<file path="config.mk">
export PLATFORM = ihp-sg13g2
export DESIGN_NAME = fetch_queue_flat
export DESIGN_NICKNAME = d
export VERILOG_FILES = /design/src/rtl/fetch_queue_if.sv /design/src/rtl/fetch_queue.sv /design/src/flat_wrapper.sv
export SDC_FILE = /design/constraint.sdc
export NUM_CORES = 1
export LEC_CHECK = 0
export BUFFER_PORTS_ARGS = -buffer_cell sg13g2_buf_4
export CORE_MARGIN = 24
export CORE_UTILIZATION = 55
export CTS_CLUSTER_SIZE = 8
export DETAILED_ROUTE_END_ITERATION = 10
export PLACE_DENSITY = 0.83
export SLEW_MARGIN = 15
export SYNTH_ARGS = -nofsm -noshare
export SYNTH_HDL_FRONTEND = slang
export SYNTH_SLANG_ARGS = --single-unit
</file>
<file path="constraint.sdc">
create_clock -name clk -period 2.1 [get_ports clk]
set_input_delay 0.21 -clock clk [delete_from_list [all_inputs] [get_ports clk]]
set_output_delay 0.21 -clock clk [all_outputs]
set_load 0.02 [all_outputs]
</file>
<file path="src/rtl/fetch_queue_if.sv">
// Fetch front-end bus: instruction memory port, redirect, and decode handshake.
// master = fetch_queue side, slave = memory/decode/branch-unit side.
interface fetch_queue_if #(
  parameter int DEPTH = 4
);
  logic                     imem_req;
  logic [31:0]              imem_addr;
  logic [31:0]              imem_rdata;
  logic                     redirect_valid;
  logic [31:0]              redirect_pc;
  logic                     instr_valid;
  logic                     instr_ready;
  logic [31:0]              instr_out;
  logic [31:0]              pc_out;
  logic                     misalign;
  logic [$clog2(DEPTH):0]   occupancy;

  modport master (
    output imem_req, imem_addr, instr_valid, instr_out, pc_out, misalign, occupancy,
    input  imem_rdata, redirect_valid, redirect_pc, instr_ready
  );

  modport slave (
    input  imem_req, imem_addr, instr_valid, instr_out, pc_out, misalign, occupancy,
    output imem_rdata, redirect_valid, redirect_pc, instr_ready
  );
endinterface

</file>
<file path="src/rtl/fetch_queue.sv">
// Instruction fetch front end: owns the fetch PC, issues synchronous imem reads
// and buffers {pc, instr} pairs in a DEPTH-entry FIFO toward decode.
module fetch_queue #(
  parameter int          DEPTH    = 4,
  parameter logic [31:0] RESET_PC = 32'h0000_0000
) (
  input  logic          clk,
  input  logic          rst_n,
  fetch_queue_if.master fq
);
  localparam int AW = $clog2(DEPTH);

  logic [31:0]   fetch_pc;
  logic [31:0]   pend_pc;
  logic          pending;
  logic [31:0]   mem_pc    [DEPTH];
  logic [31:0]   mem_instr [DEPTH];
  logic [AW-1:0] rd_ptr;
  logic [AW-1:0] wr_ptr;
  logic [AW:0]   count;
  logic [AW+1:0] credit;
  logic          req;
  logic          push;
  logic          pop;
  logic          misalign_q;

  // An outstanding read already owns a slot; a same-cycle pop is not credited.
  assign credit = {1'b0, count} + {{(AW + 1){1'b0}}, pending};
  assign req    = rst_n && !fq.redirect_valid && (credit < (AW + 2)'(DEPTH));
  assign push   = pending && !fq.redirect_valid;
  assign pop    = fq.instr_valid && fq.instr_ready;

  assign fq.imem_req    = req;
  assign fq.imem_addr   = fetch_pc;
  assign fq.instr_valid = (count != '0);
  assign fq.instr_out   = fq.instr_valid ? mem_instr[rd_ptr] : '0;
  assign fq.pc_out      = fq.instr_valid ? mem_pc[rd_ptr] : '0;
  assign fq.occupancy   = count;
  assign fq.misalign    = misalign_q;

  always_ff @(posedge clk or negedge rst_n) begin
    if (!rst_n) begin
      fetch_pc   <= RESET_PC;
      pend_pc    <= '0;
      pending    <= 1'b0;
      rd_ptr     <= '0;
      wr_ptr     <= '0;
      count      <= '0;
      misalign_q <= 1'b0;
    end else if (fq.redirect_valid) begin
      fetch_pc   <= {fq.redirect_pc[31:2], 2'b00};
      pending    <= 1'b0;
      rd_ptr     <= '0;
      wr_ptr     <= '0;
      count      <= '0;
      misalign_q <= |fq.redirect_pc[1:0];
    end else begin
      misalign_q <= 1'b0;
      pending    <= req;
      if (req) begin
        pend_pc  <= fetch_pc;
        fetch_pc <= fetch_pc + 32'd4;
      end
      if (push) wr_ptr <= wr_ptr + 1'b1;
      if (pop)  rd_ptr <= rd_ptr + 1'b1;
      unique case ({push, pop})
        2'b10:   count <= count + (AW + 1)'(1);
        2'b01:   count <= count - (AW + 1)'(1);
        default: count <= count;
      endcase
    end
  end

  // Storage needs no reset: entries are only observable through count.
  always_ff @(posedge clk) begin
    if (push) begin
      mem_pc[wr_ptr]    <= pend_pc;
      mem_instr[wr_ptr] <= fq.imem_rdata;
    end
  end

  always @(posedge clk) begin
    if (rst_n) assert (!(push && !pop && count == (AW + 1)'(DEPTH)));
  end
endmodule

</file>
<file path="src/flat_wrapper.sv">
// flat-port wrapper written by rule: the top's interface ports become plain ports
module fetch_queue_flat 
#(
  parameter int          DEPTH    = 4,
  parameter logic [31:0] RESET_PC = 32'h0000_0000
)
  (clk, rst_n, fq_imem_req, fq_imem_addr, fq_instr_valid, fq_instr_out, fq_pc_out, fq_misalign, fq_occupancy, fq_imem_rdata, fq_redirect_valid, fq_redirect_pc, fq_instr_ready);
  fetch_queue_if #(.DEPTH(DEPTH)) fq_i ();
  input  logic clk;
  input  logic rst_n;
  output wire logic [$bits(fq_i.imem_req)-1:0] fq_imem_req;
  output wire logic [$bits(fq_i.imem_addr)-1:0] fq_imem_addr;
  output wire logic [$bits(fq_i.instr_valid)-1:0] fq_instr_valid;
  output wire logic [$bits(fq_i.instr_out)-1:0] fq_instr_out;
  output wire logic [$bits(fq_i.pc_out)-1:0] fq_pc_out;
  output wire logic [$bits(fq_i.misalign)-1:0] fq_misalign;
  output wire logic [$bits(fq_i.occupancy)-1:0] fq_occupancy;
  input wire logic [$bits(fq_i.imem_rdata)-1:0] fq_imem_rdata;
  input wire logic [$bits(fq_i.redirect_valid)-1:0] fq_redirect_valid;
  input wire logic [$bits(fq_i.redirect_pc)-1:0] fq_redirect_pc;
  input wire logic [$bits(fq_i.instr_ready)-1:0] fq_instr_ready;
  assign fq_imem_req = fq_i.imem_req;
  assign fq_imem_addr = fq_i.imem_addr;
  assign fq_instr_valid = fq_i.instr_valid;
  assign fq_instr_out = fq_i.instr_out;
  assign fq_pc_out = fq_i.pc_out;
  assign fq_misalign = fq_i.misalign;
  assign fq_occupancy = fq_i.occupancy;
  assign fq_i.imem_rdata = fq_imem_rdata;
  assign fq_i.redirect_valid = fq_redirect_valid;
  assign fq_i.redirect_pc = fq_redirect_pc;
  assign fq_i.instr_ready = fq_instr_ready;
  fetch_queue #(.DEPTH(DEPTH), .RESET_PC(RESET_PC)) u_core (.clk(clk), .rst_n(rst_n), .fq(fq_i));
endmodule
</file>
==> metrics.txt, run 1 <==
status=finished clean; Area growth, synth to finish=24.4%; Synth top cells by count=dfrbpq_1 (317), mux2_1 (279), and2_1 (64); RSZ-0062 raised after global routing=no; Lkg Pwr=about 1200 nW; type of the worst setup path=reg2out; Chip Height=266 um; Clock transition at path regs=0.03 ns; WL/cell=31.6 um; Max Clk Rate=around 0.56 GHz; cts hold-fix bufs=0; top cells by area, synth=dfrbpq_1 (59%), mux2_1 (19%), mux4_1 (9.0%); antenna diode count=0; n_taps=0; vias in the first global route=9620; Placed Cells=1442; initial antenna violation count=0; CP endpoint kind=primary output; Tmin final=1.77 ns; 1st-iter DRT viols=405; final hold slack=between 0.07 and 0.08 ns; hold_sp=fq_redirect_pc[17]; syn avg cell area=26.3 um2; post-CTS sizing=0; routed length on Metal2=~26000 um; pins over their fanout limit=0; Post-route DRC=0; io pins=170; Synth area leader=dfrbpq_1; FF-to-FF Start=u_core.fq.imem_addr[4]; setup TNS=0 ns; Synth Cell Area=0.0262 mm2; Synth Register Bits=317; fillcell total=1926; CTS Buf Count=slightly below 50; CP Launch Point=u_core.rd_ptr[0]; Yosys warning total=1; Post-CTS Setup Bufs=0; peak supply drop=9.76 mV; Max-cap violations=0; first drt pass iteration count=4; global-route wire length before repair=71300 um; Pwr Total=about 0.017 W; CTS tree=built; Initial Utilization=between 50% and 60%; Critical Path Source Type=flop; H-tree Lvls=3; required time worst endpoint=between 1.5 and 2 ns; Seq/Total Area, Yosys=59.2%; number of nets in the layout=1561; core box area=0.0470 mm2; pwr/cell area=~530 mW/mm2; distinct cell type count after synthesis=31; HPWL Detailed=36300 um; worst setup margin=0.327 ns; crit-path max FO=7; area fraction of the dominant cell type after synthesis=59.2%; GP Congestion=0.524; layout cell share with drive strength beyond 1=between 10% and 20%; Bufs on Longest Clock Path=3; Post-Place Worst Slack=0.541 ns; DIE WIDTH=266 um; worst-skew pair later-pin latency=0.30 ns; Final Hold Violating Endpoints=0; Arr. time, crit path=1.56 ns; min-delay worst type=in2reg; routed vias/inst=5.88; Detail Route Metal3 WL=20400 um; grt ovf=0; CTS root buf=buf_8; clock sinks=317; DR WL Metal4=around 760 um; Total Routing Usage GR=between 8 and 9%; largest net degree at the start of global routing=9; Worst-Margin Slew=0.398 ns; Slew HR=84.1%; final setup fails=0; Mapped Cells=999; Top FF cell, synth=dfrbpq_1; Worst Clk Skew=0.00694 ns; DR vias=between 8000 and 9000; IO buf count=around 170; final instance count without filler cells=1492; top-count cell post-synth=dfrbpq_1; period utilisation layout=84.4%; die area=0.0710 mm2; final antenna-violating net count=0; # rows=57; final wirelength=47200 um; Max Slew Vio Count=0
flip-flops by register name, summed over array words and instances, names as in the netlist:
name,cells
u_core.mem_instr,128
u_core.mem_pc,120
u_core.fq.imem_addr,30
u_core.pend_pc,30
u_core.fq.occupancy,3
u_core.rd_ptr,2
u_core.wr_ptr,2
u_core.fq.misalign,1
u_core.pending,1
cell families after synthesis:
family / count (synthesis) / synth area share [%]
muxes: 342 / 28.4
DFF: 317 / 59.2
and+or+nand+nor: 172 / 6.23
buffers and inverters: 95 / 2.91
AOI/OAI and AO/OA: 36 / 1.27
xor gates and xnor gates: 35 / 1.94
other: 2 / 0.0553
critical path, stage by stage, from the launching register on:
cell and delay, ns:
dfrbpq_1 0.27, buf_2 0.21, buf_1 0.31, mux4_1 0.30
and2_1 0.09, buf_4 0.09
layout make-up:
class | count | area, um2 | area share, %
multi-input combinational | 585 | 9920 | 30.4
inverter | 13 | 70.8 | 0.217
sequential | 317 | 15500 | 47.6
clock buffer | 50 | 2050 | 6.29
timing repair buffer | 275 | 3220 | 9.87
tie | 252 | 1830 | 5.61
power by group:
part           internal, W  switching, W  total [W]
registers          0.00967      0.000506     0.0102
logic              0.00140      0.000854    0.00226
clock network      0.00311       0.00165    0.00476
total               0.0142       0.00301     0.0172
stage by stage:
stage	area, um2	utilization (%)
floorplan	28000	-
global placement	30600	65.1
detailed placement	30600	65.1
CTS	32600	69.5
global route	32600	69.5
finish	32600	69.5
cells in the final DEF (no fill, tap or decap), drive strengths merged, types with 10 or more instances in the layout:
cell / n
mux2: 280
xor2: 11
dfrbpq: 317
and2: 64
tiehi: 248
inv: 13
mux4: 62
nand2: 40
nor2: 17
o21ai: 30
nand4: 10
buf: 325
nand3: 10
xnor2: 24
per-layer routing:
metal	share of wire, %	track usage [%]	vias to the layer above
Metal4	1.6	0.0185	2
Metal2	55	21.9	3997
Metal5	0.0085	0	-
Metal3	43	13.7	125
Metal1	-	-	4648
path summary, 6_finish.rpt:
kind	cells past startpoint	slack, ns	endpoint
max reg2reg	6	0.47	u_core.fq.imem_addr[23]
min reg2reg	1	0.31	u_core.mem_instr[1][14]
min	3	0.07	u_core.fq.imem_addr[17]
max in group asynchronous	5	0.98	u_core.pend_pc[31]
min in group asynchronous	2	0.30	u_core.fq.imem_addr[29]
max	5	0.33	fq_instr_out[6]
Note: power is estimated with default switching activity, not from simulation.
==> run 2, diff against run 1 <==
- clock period: 2.1 -> 1.72 ns (I/O delays scaled with it)
==> run 2 against run 1 <==
Register-to-register slack worse by 0.29 ns. Global-route usage up 0.17 points. Sequential power up 22%. First-iteration DRC count down 3.5%. Final area up 0.66%.
==> metrics.txt, run 2 (synthesized netlist as in run 1, its figures left out) <==
type of the worst setup path=reg2out (unchanged); cell mode on critical path=buf_4; setup TNS=0 ns (unchanged); # rows=57 (unchanged); min-delay worst type=in2reg (unchanged); grt ovf=0 (unchanged); worst-skew pair later-pin latency=0.30 ns (about the same); crit path cell chain=buf_4 > buf_1 > mux4_1 > and2_1 > buf_4 (was buf_2 > buf_1 > mux4_1 > and2_1 > buf_4); clock sinks=317 (unchanged); required time worst endpoint=1.55 ns (was 1.89 ns); status=finished clean (unchanged); Worst-Margin Slew=0.355 ns (was 0.398 ns); Total Routing Usage GR=8.87% (was 8.69%); slowest CP cell=mux4_1 (was buf_1); HPWL Detailed=37100 um (was 36300 um); Max-cap violations=0 (unchanged); number of flip-flops in the largest register=128 (unchanged); routed vias/inst=5.87 (was 5.88); pins over their fanout limit=0 (unchanged); final instance count without filler cells=1503 (was 1492); GP Congestion=0.529 (was 0.524); global-route wire length before repair=72800 um (was 71300 um); n_taps=0 (unchanged); Pwr Total=0.0211 W (was 0.0172 W); CP endpoint kind=primary output (unchanged); Bufs on Longest Clock Path=3 (unchanged); 1st-iter DRT viols=391 (was 405); Arr. time, crit path=1.42 ns (was 1.56 ns); antenna diode count=0 (unchanged); vias in the first global route=9651 (was 9620); Post-route DRC=0 (unchanged); initial antenna violation count=0 (unchanged); Clock transition at path regs=0.02 ns (was 0.03 ns); WL/cell=32.1 um (was 31.6 um); largest net degree at the start of global routing=9 (unchanged); CTS Buf Count=49 (unchanged); io pins=170 (unchanged); Critical Path Source Type=flop (unchanged); Area growth, synth to finish=25.2% (was 24.4%); Chip Height=266 um (unchanged); period utilisation layout=92.3%; Lkg Pwr=1140 nW (was 1160 nW); final wirelength=48200 um (was 47200 um); Max Clk Rate=about 0.63 GHz; core box area=0.0470 mm2 (unchanged); layout cell share with drive strength beyond 1=17.2% (was 16.2%); RSZ-0062 raised after global routing=no (unchanged); Worst Clk Skew=0.00855 ns (was 0.00694 ns); fillcell total=1946 (was 1926); CTS tree=built (unchanged); WP buf/inv=3 (unchanged); Initial Utilization=55.9% (unchanged); H-tree Lvls=3 (unchanged); Final Hold Violating Endpoints=0 (unchanged); number of nets in the layout=1572 (was 1561); peak supply drop=10.3 mV (was 9.76 mV); DIE WIDTH=266 um (unchanged); Slew HR=85.8% (was 84.1%); slowest stage delay, CP=0.28 ns (was 0.31 ns); most frequent cells in the layout=dfrbpq_1 (315), mux2_1 (279), tiehi (248), buf_4 (168), buf_1 (86) (was dfrbpq_1 (317), mux2_1 (279), tiehi (248), buf_4 (165), buf_1 (95)); pwr/cell area=642 mW/mm2 (was 527 mW/mm2); final hold slack=0.0335 ns (was 0.0733 ns); largest reg by FF count=u_core.mem_instr (unchanged); Max Slew Vio Count=0 (unchanged); Placed Cells=1448 (was 1442); first drt pass iteration count=4 (unchanged); IO buf count=165 (unchanged); Post-CTS Setup Bufs=0 (unchanged); final setup fails=0 (unchanged); most common library cell in the layout ignoring fill and taps=dfrbpq_1 (unchanged); CP delay by family, top=buffers and inverters (unchanged); DR vias=8820 (was 8772); CTS root buf=buf_8 (unchanged); crit-path max FO=8 (was 7); Largest regs=u_core.mem_instr x128, u_core.mem_pc x120 (unchanged); final antenna-violating net count=0 (unchanged); Tmin final=1.59 ns; die area=0.0710 mm2 (unchanged)
-- run 2: cell count changes in the layout (fill, tap and decap cells not counted) --
cell | previous run | this run
buf_1 | 95 | 86
buf_2 | 15 | 24
buf_4 | 165 | 168
buf_8 | 10 | 13
dfrbpq_1 | 317 | 315
dfrbpq_2 | 0 | 2
dlygate4sd3_1 | 0 | 5
-- run 2: per-layer routing --
metal | GRT usage (%) | vias to the layer above | wire length (um)
Metal5 | 0 | - | 0
Metal4 | 0.0431 | 0 | 557
Metal3 | 13.4 | 87 | 20000
Metal2 | 23.0 | 4066 | 27700
Metal1 | - | 4667 | -
-- run 2: worst reg2reg max path: stages (launching register included) --
cell      delay, ns
dfrbpq_1       0.25
nand4_1        0.23
buf_1          0.17
nor4_2         0.32
nand4_1        0.21
xnor2_1        0.13
mux2_1         0.12
-- run 2: timing repair --
item                                   in CTS  in global routing
setup endpoints to repair                   4                 18
endpoints found under the hold margin       1                  4
hold buffers                                1                  4
gates resized for setup                     1                  4
-- run 2: through the flow --
| stage | utilization [%] | setup slack (ns) | cell area (um2) |
|---|---|---|---|
| floorplan | - | 0.379 | 28000 |
| global placement | 65.4 | 0.321 | 30700 |
| detailed placement | 65.4 | 0.212 | 30700 |
| CTS | 69.8 | 0.0481 | 32800 |
| global route | 69.9 | 0.00228 | 32800 |
| finish | 69.9 | 0.132 | 32800 |
-- run 2: power breakdown --
group	switching [W]	total [W]	internal [W]
registers	0.000618	0.0124	0.0118
logic	0.00107	0.00281	0.00174
clock network	0.00204	0.00584	0.00379
total	0.00373	0.0211	0.0173
-- run 2: layout make-up --
cell class	count	area (um2)	area share [%]
multi-input combinational	585	9920	30.2
timing repair buffer	286	3430	10.5
inverter	13	70.8	0.216
clock buffer	50	2050	6.24
tie	252	1830	5.57
sequential	317	15500	47.3
-- run 2: worst paths after layout --
path                       cells after the start  slack [ns]                       to               startpoint
setup / recovery                               5        0.13            fq_pc_out[19]         u_core.rd_ptr[0]
setup reg to reg                               6        0.18  u_core.fq.imem_addr[13]   u_core.fq.imem_addr[4]
hold reg to reg                                1        0.31  u_core.mem_instr[2][11]  u_core.mem_instr[2][11]
min in group asynchronous                      1        0.07  u_core.fq.imem_addr[16]                    rst_n
max in group asynchronous                      5        0.69   u_core.fq.imem_addr[5]                    rst_n
hold / removal                                 3        0.03   u_core.fq.imem_addr[4]        fq_redirect_pc[4]
==> run 3, diff against run 2 <==
- REMOVE_ABC_BUFFERS: not set -> 1
==> run 3 against run 2 <==
Sequential power about the same. Power about the same. First-iteration DRC count decreased by 18%. Cell count decreased by 0.80%. Sequential cell count unchanged. Non-clock buffer count decreased by 12.
==> metrics.txt, run 3 (synthesized netlist as in run 1, its figures left out) <==
clock sinks=317 (unchanged); Placed Cells=1441 (was 1448); setup TNS=0 ns (unchanged); CTS tree=built (unchanged); r2r setup slk=0.23 ns (was 0.18 ns); Max Clk Rate=0.634 GHz (was 0.630 GHz); crit-path max FO=8 (unchanged); final hold slack=0.0370 ns (was 0.0335 ns); final setup fails=0 (unchanged); Slew HR=83.9% (was 85.8%); die area=0.0710 mm2 (unchanged); CP Launch Point=u_core.rd_ptr[0] (unchanged); Largest regs=u_core.mem_instr x128, u_core.mem_pc x120 (unchanged); HPWL Detailed=36300 um (was 37100 um); routed vias/inst=5.83 (was 5.87); crit path cell chain=buf_2 > buf_1 > mux4_1 > and2_1 > buf_4 (was buf_4 > buf_1 > mux4_1 > and2_1 > buf_4); number of nets in the layout=1560 (was 1572); reg-to-reg endpoint=u_core.fq.imem_addr[12] (was u_core.fq.imem_addr[13]); Global Route Metal3 Usage=14.6% (was 13.4%); vias in the first global route=9788 (was 9651); type of the worst setup path=reg2out (unchanged); H-tree Lvls=3 (unchanged); fin util=69.7% (was 69.9%); Detail Route Metal3 WL=21700 um (was 20000 um); # rows=57 (unchanged); CP delay by family, top=buffers and inverters (unchanged); final antenna-violating net count=0 (unchanged); core box area=0.0470 mm2 (unchanged); Crit path depth=5 (unchanged); Pwr Total=0.0211 W (about the same); FF-to-FF Start=u_core.fq.imem_addr[4] (unchanged); layout cell share with drive strength beyond 1=17.7% (was 17.2%); RSZ-0062 raised after global routing=no (unchanged); R2R depth=6 (unchanged); post-CTS sizing=0 (was 1); initial antenna violation count=0 (unchanged); period utilisation layout=91.7% (was 92.3%); grt ovf=0 (unchanged); peak supply drop=6.20 mV (was 10.3 mV); 1st-iter DRT viols=321 (was 391); Lkg Pwr=1160 nW (was 1140 nW); Post-CTS Setup Bufs=0 (unchanged); CTS root buf=buf_8 (unchanged); CTS Buf Count=49 (unchanged); largest net degree at the start of global routing=9 (unchanged); Bufs on Longest Clock Path=3 (unchanged); Worst-Margin Slew=0.404 ns (was 0.355 ns); Initial Utilization=55.9% (unchanged); Total Routing Usage GR=8.79% (was 8.87%); Post-route DRC=0 (unchanged); Hold Path Depth=3 (unchanged); global-route wire length before repair=72400 um (was 72800 um); final wirelength=47400 um (was 48200 um); final instance count without filler cells=1491 (was 1503); number of flip-flops in the largest register=128 (unchanged); min-delay worst type=in2reg (unchanged); first drt pass iteration count=5 (was 4); pins over their fanout limit=0 (unchanged); Critical Path Source Type=flop (unchanged); Clock transition at path regs=0.03 ns (was 0.02 ns); status=finished clean (unchanged); Max Slew Vio Count=0 (unchanged); WP buf/inv=3 (unchanged); DIE WIDTH=266 um (unchanged); slowest stage delay, CP=0.28 ns (about the same); worst-skew pair later-pin latency=0.30 ns (about the same); cts hold-fix bufs=0 (was 1); CP endpoint kind=primary output (unchanged); most common library cell in the layout ignoring fill and taps=dfrbpq_1 (unchanged); most frequent cells in the layout=dfrbpq_1 (317), mux2_1 (279), tiehi (248), buf_4 (167), buf_1 (71) (was dfrbpq_1 (315), mux2_1 (279), tiehi (248), buf_4 (168), buf_1 (86)); Metal2 usage=21.2% (was 23.0%); Arr. time, crit path=1.41 ns (was 1.42 ns); Critical Path End=fq_pc_out[16] (was fq_pc_out[19]); IO buf count=165 (unchanged); Tmin final=1.58 ns (was 1.59 ns); pwr/cell area=644 mW/mm2 (was 642 mW/mm2); WL/cell=31.8 um (was 32.1 um); routed length on Metal2=25300 um (was 27700 um); largest reg by FF count=u_core.mem_instr (unchanged); DR vias=8695 (was 8820); io pins=170 (unchanged); slowest CP cell=dfrbpq_1 (was mux4_1); GP Congestion=0.548 (was 0.529); n_taps=0 (unchanged); Final Hold Violating Endpoints=0 (unchanged); Max-cap violations=0 (unchanged); required time worst endpoint=1.55 ns (about the same); Worst Clk Skew=0.00826 ns (was 0.00855 ns); DR WL Metal4=426 um (was 557 um); antenna diode count=0 (unchanged); Chip Height=266 um (unchanged); Metal4 Track Usage GR=0% (was 0.0431%); Area growth, synth to finish=24.8% (was 25.2%); GRT Max-Usage Layer=Metal2 (unchanged)
-- run 3: changes by cell type in the layout (fill, tap and decap cells not counted) --
cell	before	now
buf_8	13	14
dfrbpq_2	2	0
buf_2	24	32
dlygate4sd3_1	5	0
buf_1	86	71
buf_4	168	167
dfrbpq_1	315	317
-- run 3: area by class of cell --
class	instances	area [um2]
inverter	13	70.8
fill	1892	14200
multi-input combinational	585	9920
clock buffer	50	2050
timing repair buffer	274	3320
tie	252	1830
sequential	317	15500
-- run 3: layer usage --
metal / up-vias / part of all wire [%]
Metal1: 4654 / -
Metal5: - / 0.021
Metal4: 3 / 0.90
Metal2: 3968 / 53
Metal3: 70 / 46
-- run 3: worst min-delay path by stage --
stage / start / to / slack (ns)
finish: fq_redirect_pc[11] / u_core.fq.imem_addr[11] / 0.04
detailed placement: u_core.mem_pc[0][15] / u_core.mem_pc[0][15] / 0.31
CTS: fq_redirect_pc[9] / u_core.fq.imem_addr[9] / 0.001
floorplan: fq_redirect_valid / u_core.fq.occupancy[1] / 0.22
global placement: u_core.mem_instr[1][3] / u_core.mem_instr[1][3] / 0.31
global route: fq_redirect_pc[23] / u_core.fq.imem_addr[23] / 0.005
-- run 3: worst register-to-register path, stage delays in order, from the launching register on --
cell and delay (ns):
dfrbpq_1 0.24, nand4_1 0.18, buf_1 0.15, nor4_2 0.35, nand4_1 0.22, xor2_1 0.13
o21ai_1 0.09
-- run 3: power by group --
part	total (W)	internal [W]	switching (W)
Sequential	0.0124	0.0118	0.000620
Clock	0.00583	0.00379	0.00203
Combinational	0.00281	0.00174	0.00107
-- run 3: stage by stage --
stage          area, um2  setup slack [ns]
2_1_floorplan      27300             -3.10
3_3_place_gp       30700             0.275
4_1_cts            32700           0.00291
6_report           32700             0.142
3_5_place_dp       30700             0.256
5_1_grt            32700            0.0273
